[src/rtl/bus_pkg.sv]
// Shared definitions for the round-robin bus arbiter.
// Optional build macro: BUS_TURNAROUND_EN (inserts a dead cycle between bus owners).
package bus_pkg;

  localparam int unsigned BusNReq = 4;
  localparam int unsigned BusIdW  = 2;

  typedef enum logic [1:0] {
    IDLE  = 2'd0,
    GRANT = 2'd1,
    TURN  = 2'd2
  } arb_state_e;

  // Next index around a ring of n entries.
  function automatic int unsigned wrap_inc(input int unsigned idx, input int unsigned n);
    return (idx + 1 >= n) ? 0 : idx + 1;
  endfunction

endpackage

[src/rtl/bus_arbiter_rr_pick.sv]
// Combinational round-robin search: first candidate at or after ptr_i, wrapping around,
// ignoring requesters flagged in excl_i.
module rr_pick #(
  parameter int unsigned N_REQ = bus_pkg::BusNReq,
  parameter int unsigned ID_W  = bus_pkg::BusIdW
) (
  input  logic [N_REQ-1:0] req_i,
  input  logic [ID_W-1:0]  ptr_i,
  input  logic [N_REQ-1:0] excl_i,
  output logic [N_REQ-1:0] pick_o,
  output logic [ID_W-1:0]  idx_o,
  output logic             found_o
);

  logic [N_REQ-1:0] cand;
  assign cand = req_i & ~excl_i;

  always_comb begin
    int unsigned      j;
    logic [N_REQ-1:0] bit_mask;
    j        = 0;
    bit_mask = '0;
    pick_o   = '0;
    idx_o    = '0;
    found_o  = 1'b0;
    for (int unsigned i = 0; i < N_REQ; i++) begin
      j        = (32'(ptr_i) + i) % N_REQ;
      bit_mask = N_REQ'(1) << j;
      if (!found_o && |(cand & bit_mask)) begin
        found_o = 1'b1;
        pick_o  = bit_mask;
        idx_o   = ID_W'(j);
      end
    end
  end

endmodule

[src/rtl/bus_arbiter.sv]
// Round-robin arbiter producing registered one-hot enables for the tri-state bus banks.
// Optional build macro: BUS_TURNAROUND_EN adds a one-cycle TURN gap between owners.
module bus_arbiter
  import bus_pkg::*;
#(
  parameter int unsigned N_REQ    = BusNReq,
  parameter int unsigned ID_W     = BusIdW,
  parameter int unsigned MAX_HOLD = 16
) (
  input  logic             clk,
  input  logic             rst,
  input  logic [N_REQ-1:0] req,
  output logic [N_REQ-1:0] gnt,
  output logic [ID_W-1:0]  gnt_id,
  output logic             busy,
  output logic             expired
);

  localparam int unsigned HcntW    = (MAX_HOLD > 1) ? $clog2(MAX_HOLD) : 1;
  localparam int unsigned HoldLast = (MAX_HOLD == 0) ? 0 : MAX_HOLD - 1;
  localparam logic [HcntW-1:0] HcntLast = HcntW'(HoldLast);

  arb_state_e       state_q;
  logic [N_REQ-1:0] gnt_q;
  logic [ID_W-1:0]  gnt_id_q;
  logic             busy_q;
  logic             expired_q;
  logic [ID_W-1:0]  ptr_q;
  logic [HcntW-1:0] hcnt_q;

  logic             owner_req;
  logic             at_limit;
  logic             release_grant;
  logic             revoked;
  logic [ID_W-1:0]  next_ptr;
  logic [ID_W-1:0]  pick_ptr;
  logic [N_REQ-1:0] pick_excl;
  logic [N_REQ-1:0] pick_gnt;
  logic [ID_W-1:0]  pick_idx;
  logic             pick_found;

  assign owner_req     = |(req & gnt_q);
  assign at_limit      = (MAX_HOLD != 0) && (hcnt_q == HcntLast);
  assign release_grant = !owner_req || at_limit;
  // Only a grant taken away from a still-requesting owner counts as expiry.
  assign revoked       = owner_req && at_limit;
  assign next_ptr      = ID_W'(wrap_inc(32'(gnt_id_q), N_REQ));

  // While granted, search from the owner's successor with the owner masked off, so a
  // still-requesting expired owner only gets the bus back when nobody else wants it.
  always_comb begin
    pick_ptr  = ptr_q;
    pick_excl = '0;
    if (state_q == GRANT) begin
      pick_ptr  = next_ptr;
      pick_excl = gnt_q;
    end
  end

  rr_pick #(
    .N_REQ (N_REQ),
    .ID_W  (ID_W)
  ) u_rr_pick (
    .req_i   (req),
    .ptr_i   (pick_ptr),
    .excl_i  (pick_excl),
    .pick_o  (pick_gnt),
    .idx_o   (pick_idx),
    .found_o (pick_found)
  );

  always_ff @(posedge clk) begin
    if (rst) begin
      state_q   <= IDLE;
      gnt_q     <= '0;
      gnt_id_q  <= '0;
      busy_q    <= 1'b0;
      expired_q <= 1'b0;
      ptr_q     <= '0;
      hcnt_q    <= '0;
    end else begin
      expired_q <= 1'b0;
      case (state_q)
        IDLE, TURN: begin
          hcnt_q <= '0;
          if (pick_found) begin
            state_q  <= GRANT;
            gnt_q    <= pick_gnt;
            gnt_id_q <= pick_idx;
            busy_q   <= 1'b1;
          end else begin
            state_q <= IDLE;
            gnt_q   <= '0;
            busy_q  <= 1'b0;
          end
        end
        GRANT: begin
          if (!release_grant) begin
            hcnt_q <= hcnt_q + 1'b1;
          end else begin
            ptr_q     <= next_ptr;
            expired_q <= revoked;
            hcnt_q    <= '0;
`ifdef BUS_TURNAROUND_EN
            gnt_q   <= '0;
            busy_q  <= 1'b0;
            state_q <= (pick_found || revoked) ? TURN : IDLE;
`else
            if (pick_found) begin
              gnt_q    <= pick_gnt;
              gnt_id_q <= pick_idx;
            end else if (!revoked) begin
              state_q <= IDLE;
              gnt_q   <= '0;
              busy_q  <= 1'b0;
            end
`endif
          end
        end
        default: begin
          state_q <= IDLE;
          gnt_q   <= '0;
          busy_q  <= 1'b0;
        end
      endcase
    end
  end

  assign gnt     = gnt_q;
  assign gnt_id  = gnt_id_q;
  assign busy    = busy_q;
  assign expired = expired_q;

endmodule

[config.mk]
export PLATFORM = ihp-sg13g2
export DESIGN_NAME = bus_arbiter
export DESIGN_NICKNAME = d
export VERILOG_FILES = /design/src/rtl/bus_pkg.sv /design/src/rtl/bus_arbiter_rr_pick.sv /design/src/rtl/bus_arbiter.sv
export SDC_FILE = /design/constraint.sdc
export NUM_CORES = 1
export LEC_CHECK = 0
export BUFFER_PORTS_ARGS = -buffer_cell sg13g2_buf_2
export CAP_MARGIN = 20
export CORE_AREA = 25 25 109 112
export DETAILED_ROUTE_END_ITERATION = 8
export DIE_AREA = 0 0 134 137
export HOLD_SLACK_MARGIN = 0.05
export SLEW_MARGIN = 20
export SYNTH_ARGS = -nofsm -noshare
export SYNTH_HDL_FRONTEND = slang
export SYNTH_SLANG_ARGS = --single-unit
export TNS_END_PERCENT = 100
[constraint.sdc]
create_clock -name clk -period 1.4 [get_ports clk]
set_input_delay 0.28 -clock clk [delete_from_list [all_inputs] [get_ports clk]]
set_output_delay 0.28 -clock clk [all_outputs]
set_load 0.1 [all_outputs]
==> reports/results.txt, run 1 <==
status = complete, no violations
Crit Reg-Reg Startpoint = busy$_SDFFE_PP0P_
Num CTS Buffers = 3
n_diodes = 0
fin nets = 162
Clock Tree Root = buf_4
layout cell share with drive strength beyond 1 = 15.5%
CTS sink cnt = 14
CTS resizes = 0
Mean Syn Cell Area = 14.6 um2
fmax = 0.811 GHz
top_reg_cell synth = dfrbpq_1
antenna viol nets, final = 0
Avg Vias per Cell = 5.72
# DRC = 0
leading area contributor after synthesis = dfrbpq_1
Die X = 134 um
Synth Register Bits = 14
slowest cell on the critical path = dfrbpq_2
WP data required = 1.46 ns
most frequent cells after synthesis = dfrbpq_1 (14), nand2_1 (13), nor2_1 (11), a21oi_1 (10), inv_1 (8)
final instance area = 0.00200 mm2
reg2reg end = gnt_id[0]$_SDFFE_PP0P_
Syn-to-layout area delta = 17.3%
CP Capture Type = register
setup TNS = 0 ns
Bufs on Longest Clock Path = 2
initial antenna violation count = 0
CP peak stage delay = 0.24 ns
R2R Setup Slk = 0.17 ns
most common cell in the netlist = dfrbpq_1
CP delay by family, top = compound AO/OA/AOI/OAI gates
Slew headroom = 90.5%
min-delay worst type = in2reg
Final Hold Viols = 0
Setup violations, final = 0
DRT iter0 DRCs = 111
Slew Limit Fails = 0
Layout Skew = 0.00270 ns
crit path from = busy$_SDFFE_PP0P_
CP arrival = 1.29 ns
vias in the first global route = 931
cell depth of the worst setup path = 5
DRT Pass-1 Iters = 4
CTS tree = built
max-cap viol count = 0
final wirelength = 3300 um
I/O Pins = 14
Yosys cell types = 28
max-fanout violation count = 0
DP HPWL = 2690 um
Setup crit start kind = register
kind of critical path = reg2reg
post-layout util = 28.8%
cell count of the worst reg-to-reg path = 5
fin crit share = 88.1%
RSZ-0062 raised after global routing = no
Leak = 313 nW
GRT overflow = 0
Total GRT Usage = 2.62%
Post-CTS Setup Bufs = 0
n_taps = 0
later-pin clock latency in the skew report = 0.18 ns
routed via count = 887
Syn Inst Count = 117
RD Place Congestion = 0.476
CP endpoint = gnt_id[0]$_SDFFE_PP0P_
cell chain of the critical path = buf_1 > a21oi_1 > mux2_1 > a221oi_1 > mux2_1
Max Fanout on Critical Path = 6
Synth area leaders = dfrbpq_1 (40%), nand2_1 (5.5%), a21oi_1 (5.3%), a221oi_1 (5.1%), nor2_1 (4.7%)
first-pass GRT wire length = 5410 um
pwr dens = 542 mW/mm2
Buffers on Ports = 13
initial core utilization = 24.5%
Final min period = 1.23 ns
num rows = 22
die area = 0.0184 mm2
maximum vdd drop = 5.59 mV
synth warn = 1
synthesized area = 0.00170 mm2
CTS clk-pin slew, worst paths = 0.05 ns
CP Buf/Inv Count = 1
largest net degree at the start of global routing = 9
routed len/inst = 21.3 um
hold_buf cts = 0
Die Y = 137 um
core area = 0.00695 mm2
most frequent CP cell = mux2_1
CTS HTree Levels = 1
Synth top area share = 40.3%
actual slew at the worst max-slew pin = 0.238 ns
placed cell area = 0.00195 mm2
Seq/Total Area, Yosys = 40.3%
[area by class of cell]
type,instances,area [um2]
Multi-Input combinational cell,90,889
Sequential cell,14,697
Fill cell,489,4950
Tie cell,14,102
Inverter,9,61.7
Clock buffer,4,50.8
Timing Repair Buffer,24,198
[kinds of logic after synthesis]
logic type             Yosys count  share of synthesized area [%]
AND/OR/NAND/NOR                 54                           27.5
XOR/XNOR                         3                           2.56
other                            1                          0.426
AO/OA/AOI/OAI                   31                           20.0
flip-flops                      14                           40.3
buffers and inverters           12                           7.14
multiplexers                     2                           2.13
[cell usage in the layout (no fill, tap or decap), drive strengths merged, types with 2 or more instances in the layout]
master  Yosys  layout
nand3       4       4
a21oi      10      10
nor2b       5       5
nor2       11      11
inv         9       9
or2         4       4
nand2      14      14
a22oi       5       5
tiehi       1      14
buf         3      28
a221oi      6       6
nand2b      3       3
mux2        2       2
nor3        3       3
nand3b      2       2
o21ai       5       5
a21o        5       5
dfrbpq     14      14
xnor2       2       2
and2        3       3
nand4       2       2
[metal layers]
| layer | wire length (um) | global-route usage, % | part of all wire (%) |
|---|---|---|---|
| Metal2 | 1610 | 5.61 | 49 |
| Metal3 | 1640 | 4.85 | 50 |
| Metal4 | 43 | 0.0732 | 1.3 |
| Metal5 | 0 | 0 | 0 |
[worst min-delay path by stage]
stage / end / cells after the start / from
final: gnt[0]$_SDFFE_PP0P_ / 2 / rst
after global routing: gnt[0]$_SDFFE_PP0P_ / 2 / rst
after CTS: gnt[0]$_SDFFE_PP0P_ / 2 / rst
after detailed placement: hcnt_q[3]$_SDFF_PP0_ / 2 / hcnt_q[3]$_SDFF_PP0_
after global placement: hcnt_q[3]$_SDFF_PP0_ / 2 / hcnt_q[3]$_SDFF_PP0_
after floorplan: hcnt_q[3]$_SDFF_PP0_ / 2 / hcnt_q[3]$_SDFF_PP0_
[through the flow]
step	total power [mW]	cells	hold WS [ns]	setup WS, ns
floorplan	0.848	130	0.269	0.0103
global placement	0.920	151	0.283	0.0979
detailed placement	0.919	151	0.285	0.0786
CTS	1.09	155	0.266	0.180
global route	1.14	155	0.267	0.0336
finish	1.08	155	0.268	0.167
[state kept, by name (all words and copies together) (netlist names)]
register	count
busy	1
expired	1
gnt	4
gnt_id	2
hcnt_q	4
ptr_q	2
[power by group]
group	internal [mW]	switching, mW	total [mW]
clock network	0.0872	0.0835	0.171
logic	0.0981	0.196	0.295
registers	0.588	0.0291	0.617
total	0.773	0.309	1.08
[worst reg2reg max path, stage delays in order, from the launching register on]
cell and delay (ns):
dfrbpq_2 0.24, buf_1 0.13, a21oi_1 0.20, mux2_1 0.21
a221oi_1 0.19, mux2_1 0.14
Power figures use the tool's default switching activity.
==> run 2, diff against run 1 <==
--- a/config.mk
+++ b/config.mk
@@ -11,6 +11,7 @@
 export DETAILED_ROUTE_END_ITERATION = 8
 export DIE_AREA = 0 0 134 137
 export HOLD_SLACK_MARGIN = 0.05
+export REMOVE_ABC_BUFFERS = 1
 export SLEW_MARGIN = 20
 export SYNTH_ARGS = -nofsm -noshare
 export SYNTH_HDL_FRONTEND = slang
==> run 2 against run 1 <==
Effect of this change:
- non-clock buffer count down 3
- core utilization down 0.50 points
- maximum frequency down 5.0%
- critical endpoint is now gnt[1]$_SDFFE_PP0P_
- global-route usage down 0.087 points
- largest cell class unchanged
==> reports/results.txt, run 2 (synthesis results as in run 1) <==
status = complete, no violations
fill count = 506 (+3.5%)
commonest non-fill, non-tap cell in the layout = tiehi
Bufs on Longest Clock Path = 2 (unchanged)
n_diodes = 0 (unchanged)
max-fanout violation count = 0 (unchanged)
layout cell share with drive strength beyond 1 = 13.2% (-2.2 points)
Syn-to-layout area delta = 15.2%
cell count of the worst reg-to-reg path = 7 (+2)
setup TNS = 0 ns (unchanged)
I/O Pins = 14 (unchanged)
CTS clk-pin slew, worst paths = 0.05 ns (about the same)
max-cap viol count = 0 (unchanged)
Total Power = 1.06 mW (-1.7%)
RSZ-0062 raised after global routing = no
DRT Pass-1 Iters = 4 (unchanged)
crit path from = gnt_id[0]$_SDFFE_PP0P_
initial core utilization = 24.5% (unchanged)
Slew headroom = 89.5% (-1.1 points)
R2R Setup Slk = 0.10 ns (-0.07 ns)
routed len/inst = 21.9 um (+2.8%)
Final min period = 1.30 ns (+0.0654 ns)
fmax = 0.770 GHz (-5.0%)
Buffers on Ports = 13 (unchanged)
Clock Tree Root = buf_4
# DRC = 0 (unchanged)
Avg Vias per Cell = 5.81 (+1.5%)
CP endpoint = gnt[1]$_SDFFE_PP0P_
commonest cells after routing, fill and taps aside = tiehi (14), nand2_1 (13), dfrbpq_1 (13), buf_2 (13)
core area = 0.00695 mm2 (unchanged)
WP data required = 1.45 ns (about the same)
RD Place Congestion = 0.486 (+2.0%)
DP HPWL = 2660 um (-1.1%)
CP Capture Type = register
actual slew at the worst max-slew pin = 0.264 ns (+0.0265 ns)
num rows = 22 (unchanged)
Crit Reg-Reg Startpoint = gnt_id[0]$_SDFFE_PP0P_
Final Hold Viols = 0 (unchanged)
Multi-input gate area = 893 um2 (+0.41%)
CTS sink cnt = 14 (unchanged)
die area = 0.0184 mm2 (unchanged)
routed via count = 877 (-1.1%)
pwr dens = 542 mW/mm2 (about the same)
Num CTS Buffers = 3 (unchanged)
kind of critical path = reg2reg
CTS HTree Levels = 1 (unchanged)
placed cell area = 0.00191 mm2 (-1.7%)
Setup crit start kind = register
CTS tree = built
n_taps = 0 (unchanged)
fin crit share = 92.7% (+4.7 points)
FF+latch area = 688 um2 (-1.3%)
Slew Limit Fails = 0 (unchanged)
Leak = 311 nW (-0.48%)
largest net degree at the start of global routing = 9 (unchanged)
min-delay worst type = in2reg
CP arrival = 1.35 ns (+0.06 ns)
initial antenna violation count = 0 (unchanged)
Die Y = 137 um (unchanged)
Layout Skew = 0.00416 ns (+0.00146 ns)
later-pin clock latency in the skew report = 0.17 ns (about the same)
maximum vdd drop = 2.31 mV (-59%)
Setup violations, final = 0 (unchanged)
reg2reg end = gnt[1]$_SDFFE_PP0P_
fin nets = 159 (-1.9%)
first-pass GRT wire length = 5300 um (-2.1%)
Max Fanout on Critical Path = 7 (+1)
DRT iter0 DRCs = 63 (-43%)
final wirelength = 3310 um (+0.18%)
final instance area = 0.00196 mm2 (-1.7%)
vias in the first global route = 853 (-8.4%)
GRT overflow = 0 (unchanged)
Die X = 134 um (unchanged)
Total GRT Usage = 2.53% (-0.087 points)
antenna viol nets, final = 0 (unchanged)
[run 2: cell count changes in the layout (fill, tap and decap cells not counted)]
cell | previous run | this run
dfrbpq_1 | 8 | 13
dfrbpq_2 | 6 | 1
buf_1 | 12 | 8
nor2_1 | 11 | 10
nor2_2 | 0 | 1
[run 2: per-layer routing]
layer   vias up  track usage (%)  wire, um
Metal1      477                -         -
Metal2      381             6.59      1820
Metal3       19             3.82      1430
Metal4        0                0        61
Metal5        -                0         0
[run 2: per-stage QoR]
| step | hold WS [ns] | std cells | setup slack [ns] | utilization (%) |
|---|---|---|---|---|
| 6_report | 0.298 | 151 | 0.102 | 28.3 |
| 2_1_floorplan | 0.268 | 127 | -0.185 | - |
| 4_1_cts | 0.301 | 151 | 0.0672 | 28.2 |
| 3_5_place_dp | 0.289 | 148 | 0.0437 | 27.6 |
| 5_1_grt | 0.299 | 151 | 0.00943 | 28.3 |
| 3_3_place_gp | 0.286 | 148 | 0.0676 | 27.6 |
[run 2: power by group]
| group | internal, mW | total [mW] | switching (mW) |
|---|---|---|---|
| registers | 0.584 | 0.615 | 0.0311 |
| clock network | 0.0791 | 0.159 | 0.0796 |
| logic | 0.0953 | 0.291 | 0.195 |
| total | 0.758 | 1.06 | 0.306 |
[run 2: layout make-up]
class                      count  share of cell area (%)
clock buffer                   3                    2.22
timing repair buffer          21                    8.96
inverter                       9                    3.14
sequential                    14                    35.0
tie                           14                    5.18
multi-input combinational     90                    45.5
[run 2: how the worst min path moves through the flow]
stage,from,end,slack (ns),cells after the start
floorplan,hcnt_q[3]$_SDFF_PP0_,hcnt_q[3]$_SDFF_PP0_,0.27,2
global placement,hcnt_q[3]$_SDFF_PP0_,hcnt_q[3]$_SDFF_PP0_,0.29,2
CTS,rst,ptr_q[0]$_SDFFE_PP0P_,0.30,2
detailed placement,hcnt_q[0]$_SDFF_PP0_,hcnt_q[0]$_SDFF_PP0_,0.29,1
global route,rst,ptr_q[1]$_SDFFE_PP0P_,0.30,2
finish,rst,ptr_q[0]$_SDFFE_PP0P_,0.30,2
[run 2: repair_timing]
action,in CTS,in global routing
hold endpoints to repair,0,0
hold buffers,0,0
resized for setup,0,2
endpoints found under the setup margin,0,5
setup buffers,0,0
[run 2: worst max-delay path, cell delays in order (launching register included)]
cell and delay (ns):
dfrbpq_1 0.27, xnor2_1 0.23, a21oi_1 0.14, buf_1 0.12, a21o_1 0.12, a221oi_1 0.14
nand2b_1 0.09, a21oi_1 0.08
==> run 3, diff against run 2 <==
--- a/config.mk
+++ b/config.mk
@@ -5,7 +5,7 @@
 export SDC_FILE = /design/constraint.sdc
 export NUM_CORES = 1
 export LEC_CHECK = 0
-export BUFFER_PORTS_ARGS = -buffer_cell sg13g2_buf_2
+export BUFFER_PORTS_ARGS = -buffer_cell sg13g2_buf_1
 export CAP_MARGIN = 20
 export CORE_AREA = 25 25 109 112
 export DETAILED_ROUTE_END_ITERATION = 8
==> constraint.sdc (replaced) <==
create_clock -name clk -period 1.1 [get_ports clk]
set_input_delay 0.22 -clock clk [delete_from_list [all_inputs] [get_ports clk]]
set_output_delay 0.22 -clock clk [all_outputs]
set_load 0.1 [all_outputs]
==> run 3 against run 2 <==
Effect of this change:
- the flow now finishes with violations (negative setup slack)
- non-clock buffer count is 34 higher
- sequential share of layout area decreased by 4.5 points
- maximum frequency up 16%
- combinational power up 59%
- critical path depth is the same
- global-route usage up 0.24 points
- sequential cell count unchanged
- core utilization up 4.1 points
- hold slack got worse by 0.055 ns
- first-iteration DRC count is the same
- critical endpoint is now gnt[0]$_SDFFE_PP0P_
- largest cell class unchanged
- largest power group unchanged
==> reports/results.txt, run 3 (synthesis results as in run 1) <==
Leak = 298 nW (-4.3%)
n_taps = 0 (unchanged)
Clock power frac = 14.7% (-0.2 points)
n_diodes = 0 (unchanged)
Metal4 WL = 11 um (-82%)
largest net degree at the start of global routing = 9 (unchanged)
CTS tree = built
post-route setup slack = -0.0217 ns (-0.123 ns)
CP delay by family, top = compound AO/OA/AOI/OAI gates
DR WL Metal3 = 1570 um (+9.4%)
# DRC = 0 (unchanged)
die area = 0.0184 mm2 (unchanged)
DRT Pass-1 Iters = 4 (unchanged)
max-fanout violation count = 0 (unchanged)
I/O Pins = 14 (unchanged)
Final min period = 1.12 ns (-0.177 ns)
num rows = 22 (unchanged)
GRT overflow = 0 (unchanged)
pwr dens = 641 mW/mm2 (+18%)
fill count = 484 (-4.3%)
antenna viol nets, final = 0 (unchanged)
Avg Vias per Cell = 5.26 (-9.4%)
initial core utilization = 24.5% (unchanged)
DRT iter0 DRCs = 63 (unchanged)
DP HPWL = 2970 um (+11%)
RD Place Congestion = 0.510 (+4.9%)
Layout Skew = 0.00989 ns (+0.00573 ns)
fmax = 0.892 GHz (+16%)
CP Buf/Inv Count = 2 (+1)
Buffers on Ports = 13 (unchanged)
CP peak stage delay = 0.25 ns (-0.02 ns)
Setup violations, final = 3 (+3)
CTS sink cnt = 14 (unchanged)
hold_buf cts = 0 (unchanged)
RSZ-0062 raised after global routing = yes
failing checks = negative setup slack
wl on Metal2 = 2080 um (+15%)
cell chain of the critical path = buf_2 > buf_2 > nand2_1 > a22oi_1 > a221oi_1 > or3_1 > a21oi_1
first-pass GRT wire length = 5880 um (+11%)
Die X = 134 um (unchanged)
final instance area = 0.00225 mm2 (+15%)
routed len/inst = 19.8 um (-9.6%)
max-cap viol count = 0 (unchanged)
commonest non-fill, non-tap cell in the layout = buf_1
Setup crit start kind = register
setup TNS = -0.0336 ns (-0.0336 ns)
CP Capture Type = register
WP data required = 1.16 ns (-0.29 ns)
routed via count = 973 (+11%)
maximum vdd drop = 2.88 mV (+25%)
Num CTS Buffers = 3 (unchanged)
R2R Setup Slk = -0.02 ns (-0.12 ns)
Slew headroom = 89.0% (-0.44 points)
placed cell area = 0.00214 mm2 (+12%)
later-pin clock latency in the skew report = 0.18 ns (about the same)
kind of critical path = reg2reg
fin crit share = 102% (+9.2 points)
Total GRT Usage = 2.77% (+0.24 points)
Logic pwr share = 32.1% (+4.8 points)
CP arrival = 1.18 ns (-0.17 ns)
Bufs on Longest Clock Path = 2 (unchanged)
Max Fanout on Critical Path = 6 (-1)
vias in the first global route = 971 (+14%)
internal power = 1.02 mW (+34%)
Die Y = 137 um (unchanged)
actual slew at the worst max-slew pin = 0.275 ns (+0.0110 ns)
CTS HTree Levels = 1 (unchanged)
core area = 0.00695 mm2 (unchanged)
layout cell share with drive strength beyond 1 = 15.7% (+2.4 points)
fin nets = 193 (+21%)
most frequent CP cell = buf_2
sw power = 425 uW (+39%)
commonest cells after routing, fill and taps aside = buf_1 (40), tiehi (14), buf_2 (14), dfrbpq_1 (13), nor2_1 (11)
Slew Limit Fails = 0 (unchanged)
Clock Tree Root = buf_4
Total Power = 1.44 mW (+36%)
min-delay worst type = in2reg
final wirelength = 3660 um (+11%)
Flop pwr share = 53.2% (-4.6 points)
CTS clk-pin slew, worst paths = 0.06 ns (about the same)
status = finished, violations left
slowest cell on the critical path = dfrbpq_2
Max Used Layer = Metal4
Syn-to-layout area delta = 32.1%
initial antenna violation count = 0 (unchanged)
Final Hold Viols = 0 (unchanged)
Switching Fraction = 29.4% (+0.70 points)
-- run 3: path summary, 6_finish.rpt --
check                             from                   end  cells after the start
hold / removal                     rst   gnt[1]$_SDFFE_PP0P_                      2
setup reg to reg     busy$_SDFFE_PP0P_   gnt[0]$_SDFFE_PP0P_                      7
setup / recovery     busy$_SDFFE_PP0P_   gnt[0]$_SDFFE_PP0P_                      7
hold reg to reg   hcnt_q[3]$_SDFF_PP0_  hcnt_q[3]$_SDFF_PP0_                      2
-- run 3: per-stage QoR --
step,utilization [%],hold slack (ns),setup slack [ns],std cells
2_1_floorplan,-,0.268,-0.485,127
3_3_place_gp,30.9,0.281,-0.162,180
3_5_place_dp,30.9,0.285,-0.163,180
4_1_cts,31.7,0.237,-0.0258,183
5_1_grt,32.4,0.244,-0.116,185
6_report,32.4,0.243,-0.0217,185
-- run 3: metal layers --
layer | vias to the layer above | GRT usage (%)
Metal4 | 0 | 0
Metal3 | 6 | 4.11
Metal1 | 543 | -
Metal2 | 424 | 7.30
Metal5 | - | 0
-- run 3: worst reg2reg max path, delay by kind of cell, from the launching register on --
kind                   cells  stage delay [ns]
AO/OA/AOI/OAI              3             0.27
AND/OR/NAND/NOR            2             0.25
flip-flops                 1             0.25
buffers and inverters      2             0.23
-- run 3: layout make-up --
type	count	area (um2)	share of cell area, %
Clock buffer	3	43.5	1.94
Timing Repair Buffer	55	432	19.2
Sequential cell	14	688	30.6
Tie cell	14	102	4.52
Inverter	9	61.7	2.74
Multi-Input combinational cell	90	924	41.0
-- run 3: power by group through the flow --
stage                     logic (mW)  clock network [mW]  registers (mW)
after floorplan                0.176                   0           0.886
after global placement         0.435                   0           0.776
after detailed placement       0.436                   0           0.777
after CTS                      0.442               0.221           0.768
after global routing           0.509               0.238           0.770
final                          0.463               0.212           0.768
-- run 3: timing repair --
item / in CTS / in global routing
setup endpoints to repair: 7 / 7
setup buffers: 0 / 2
resized for setup: 4 / 9
pin swaps: 3 / 3
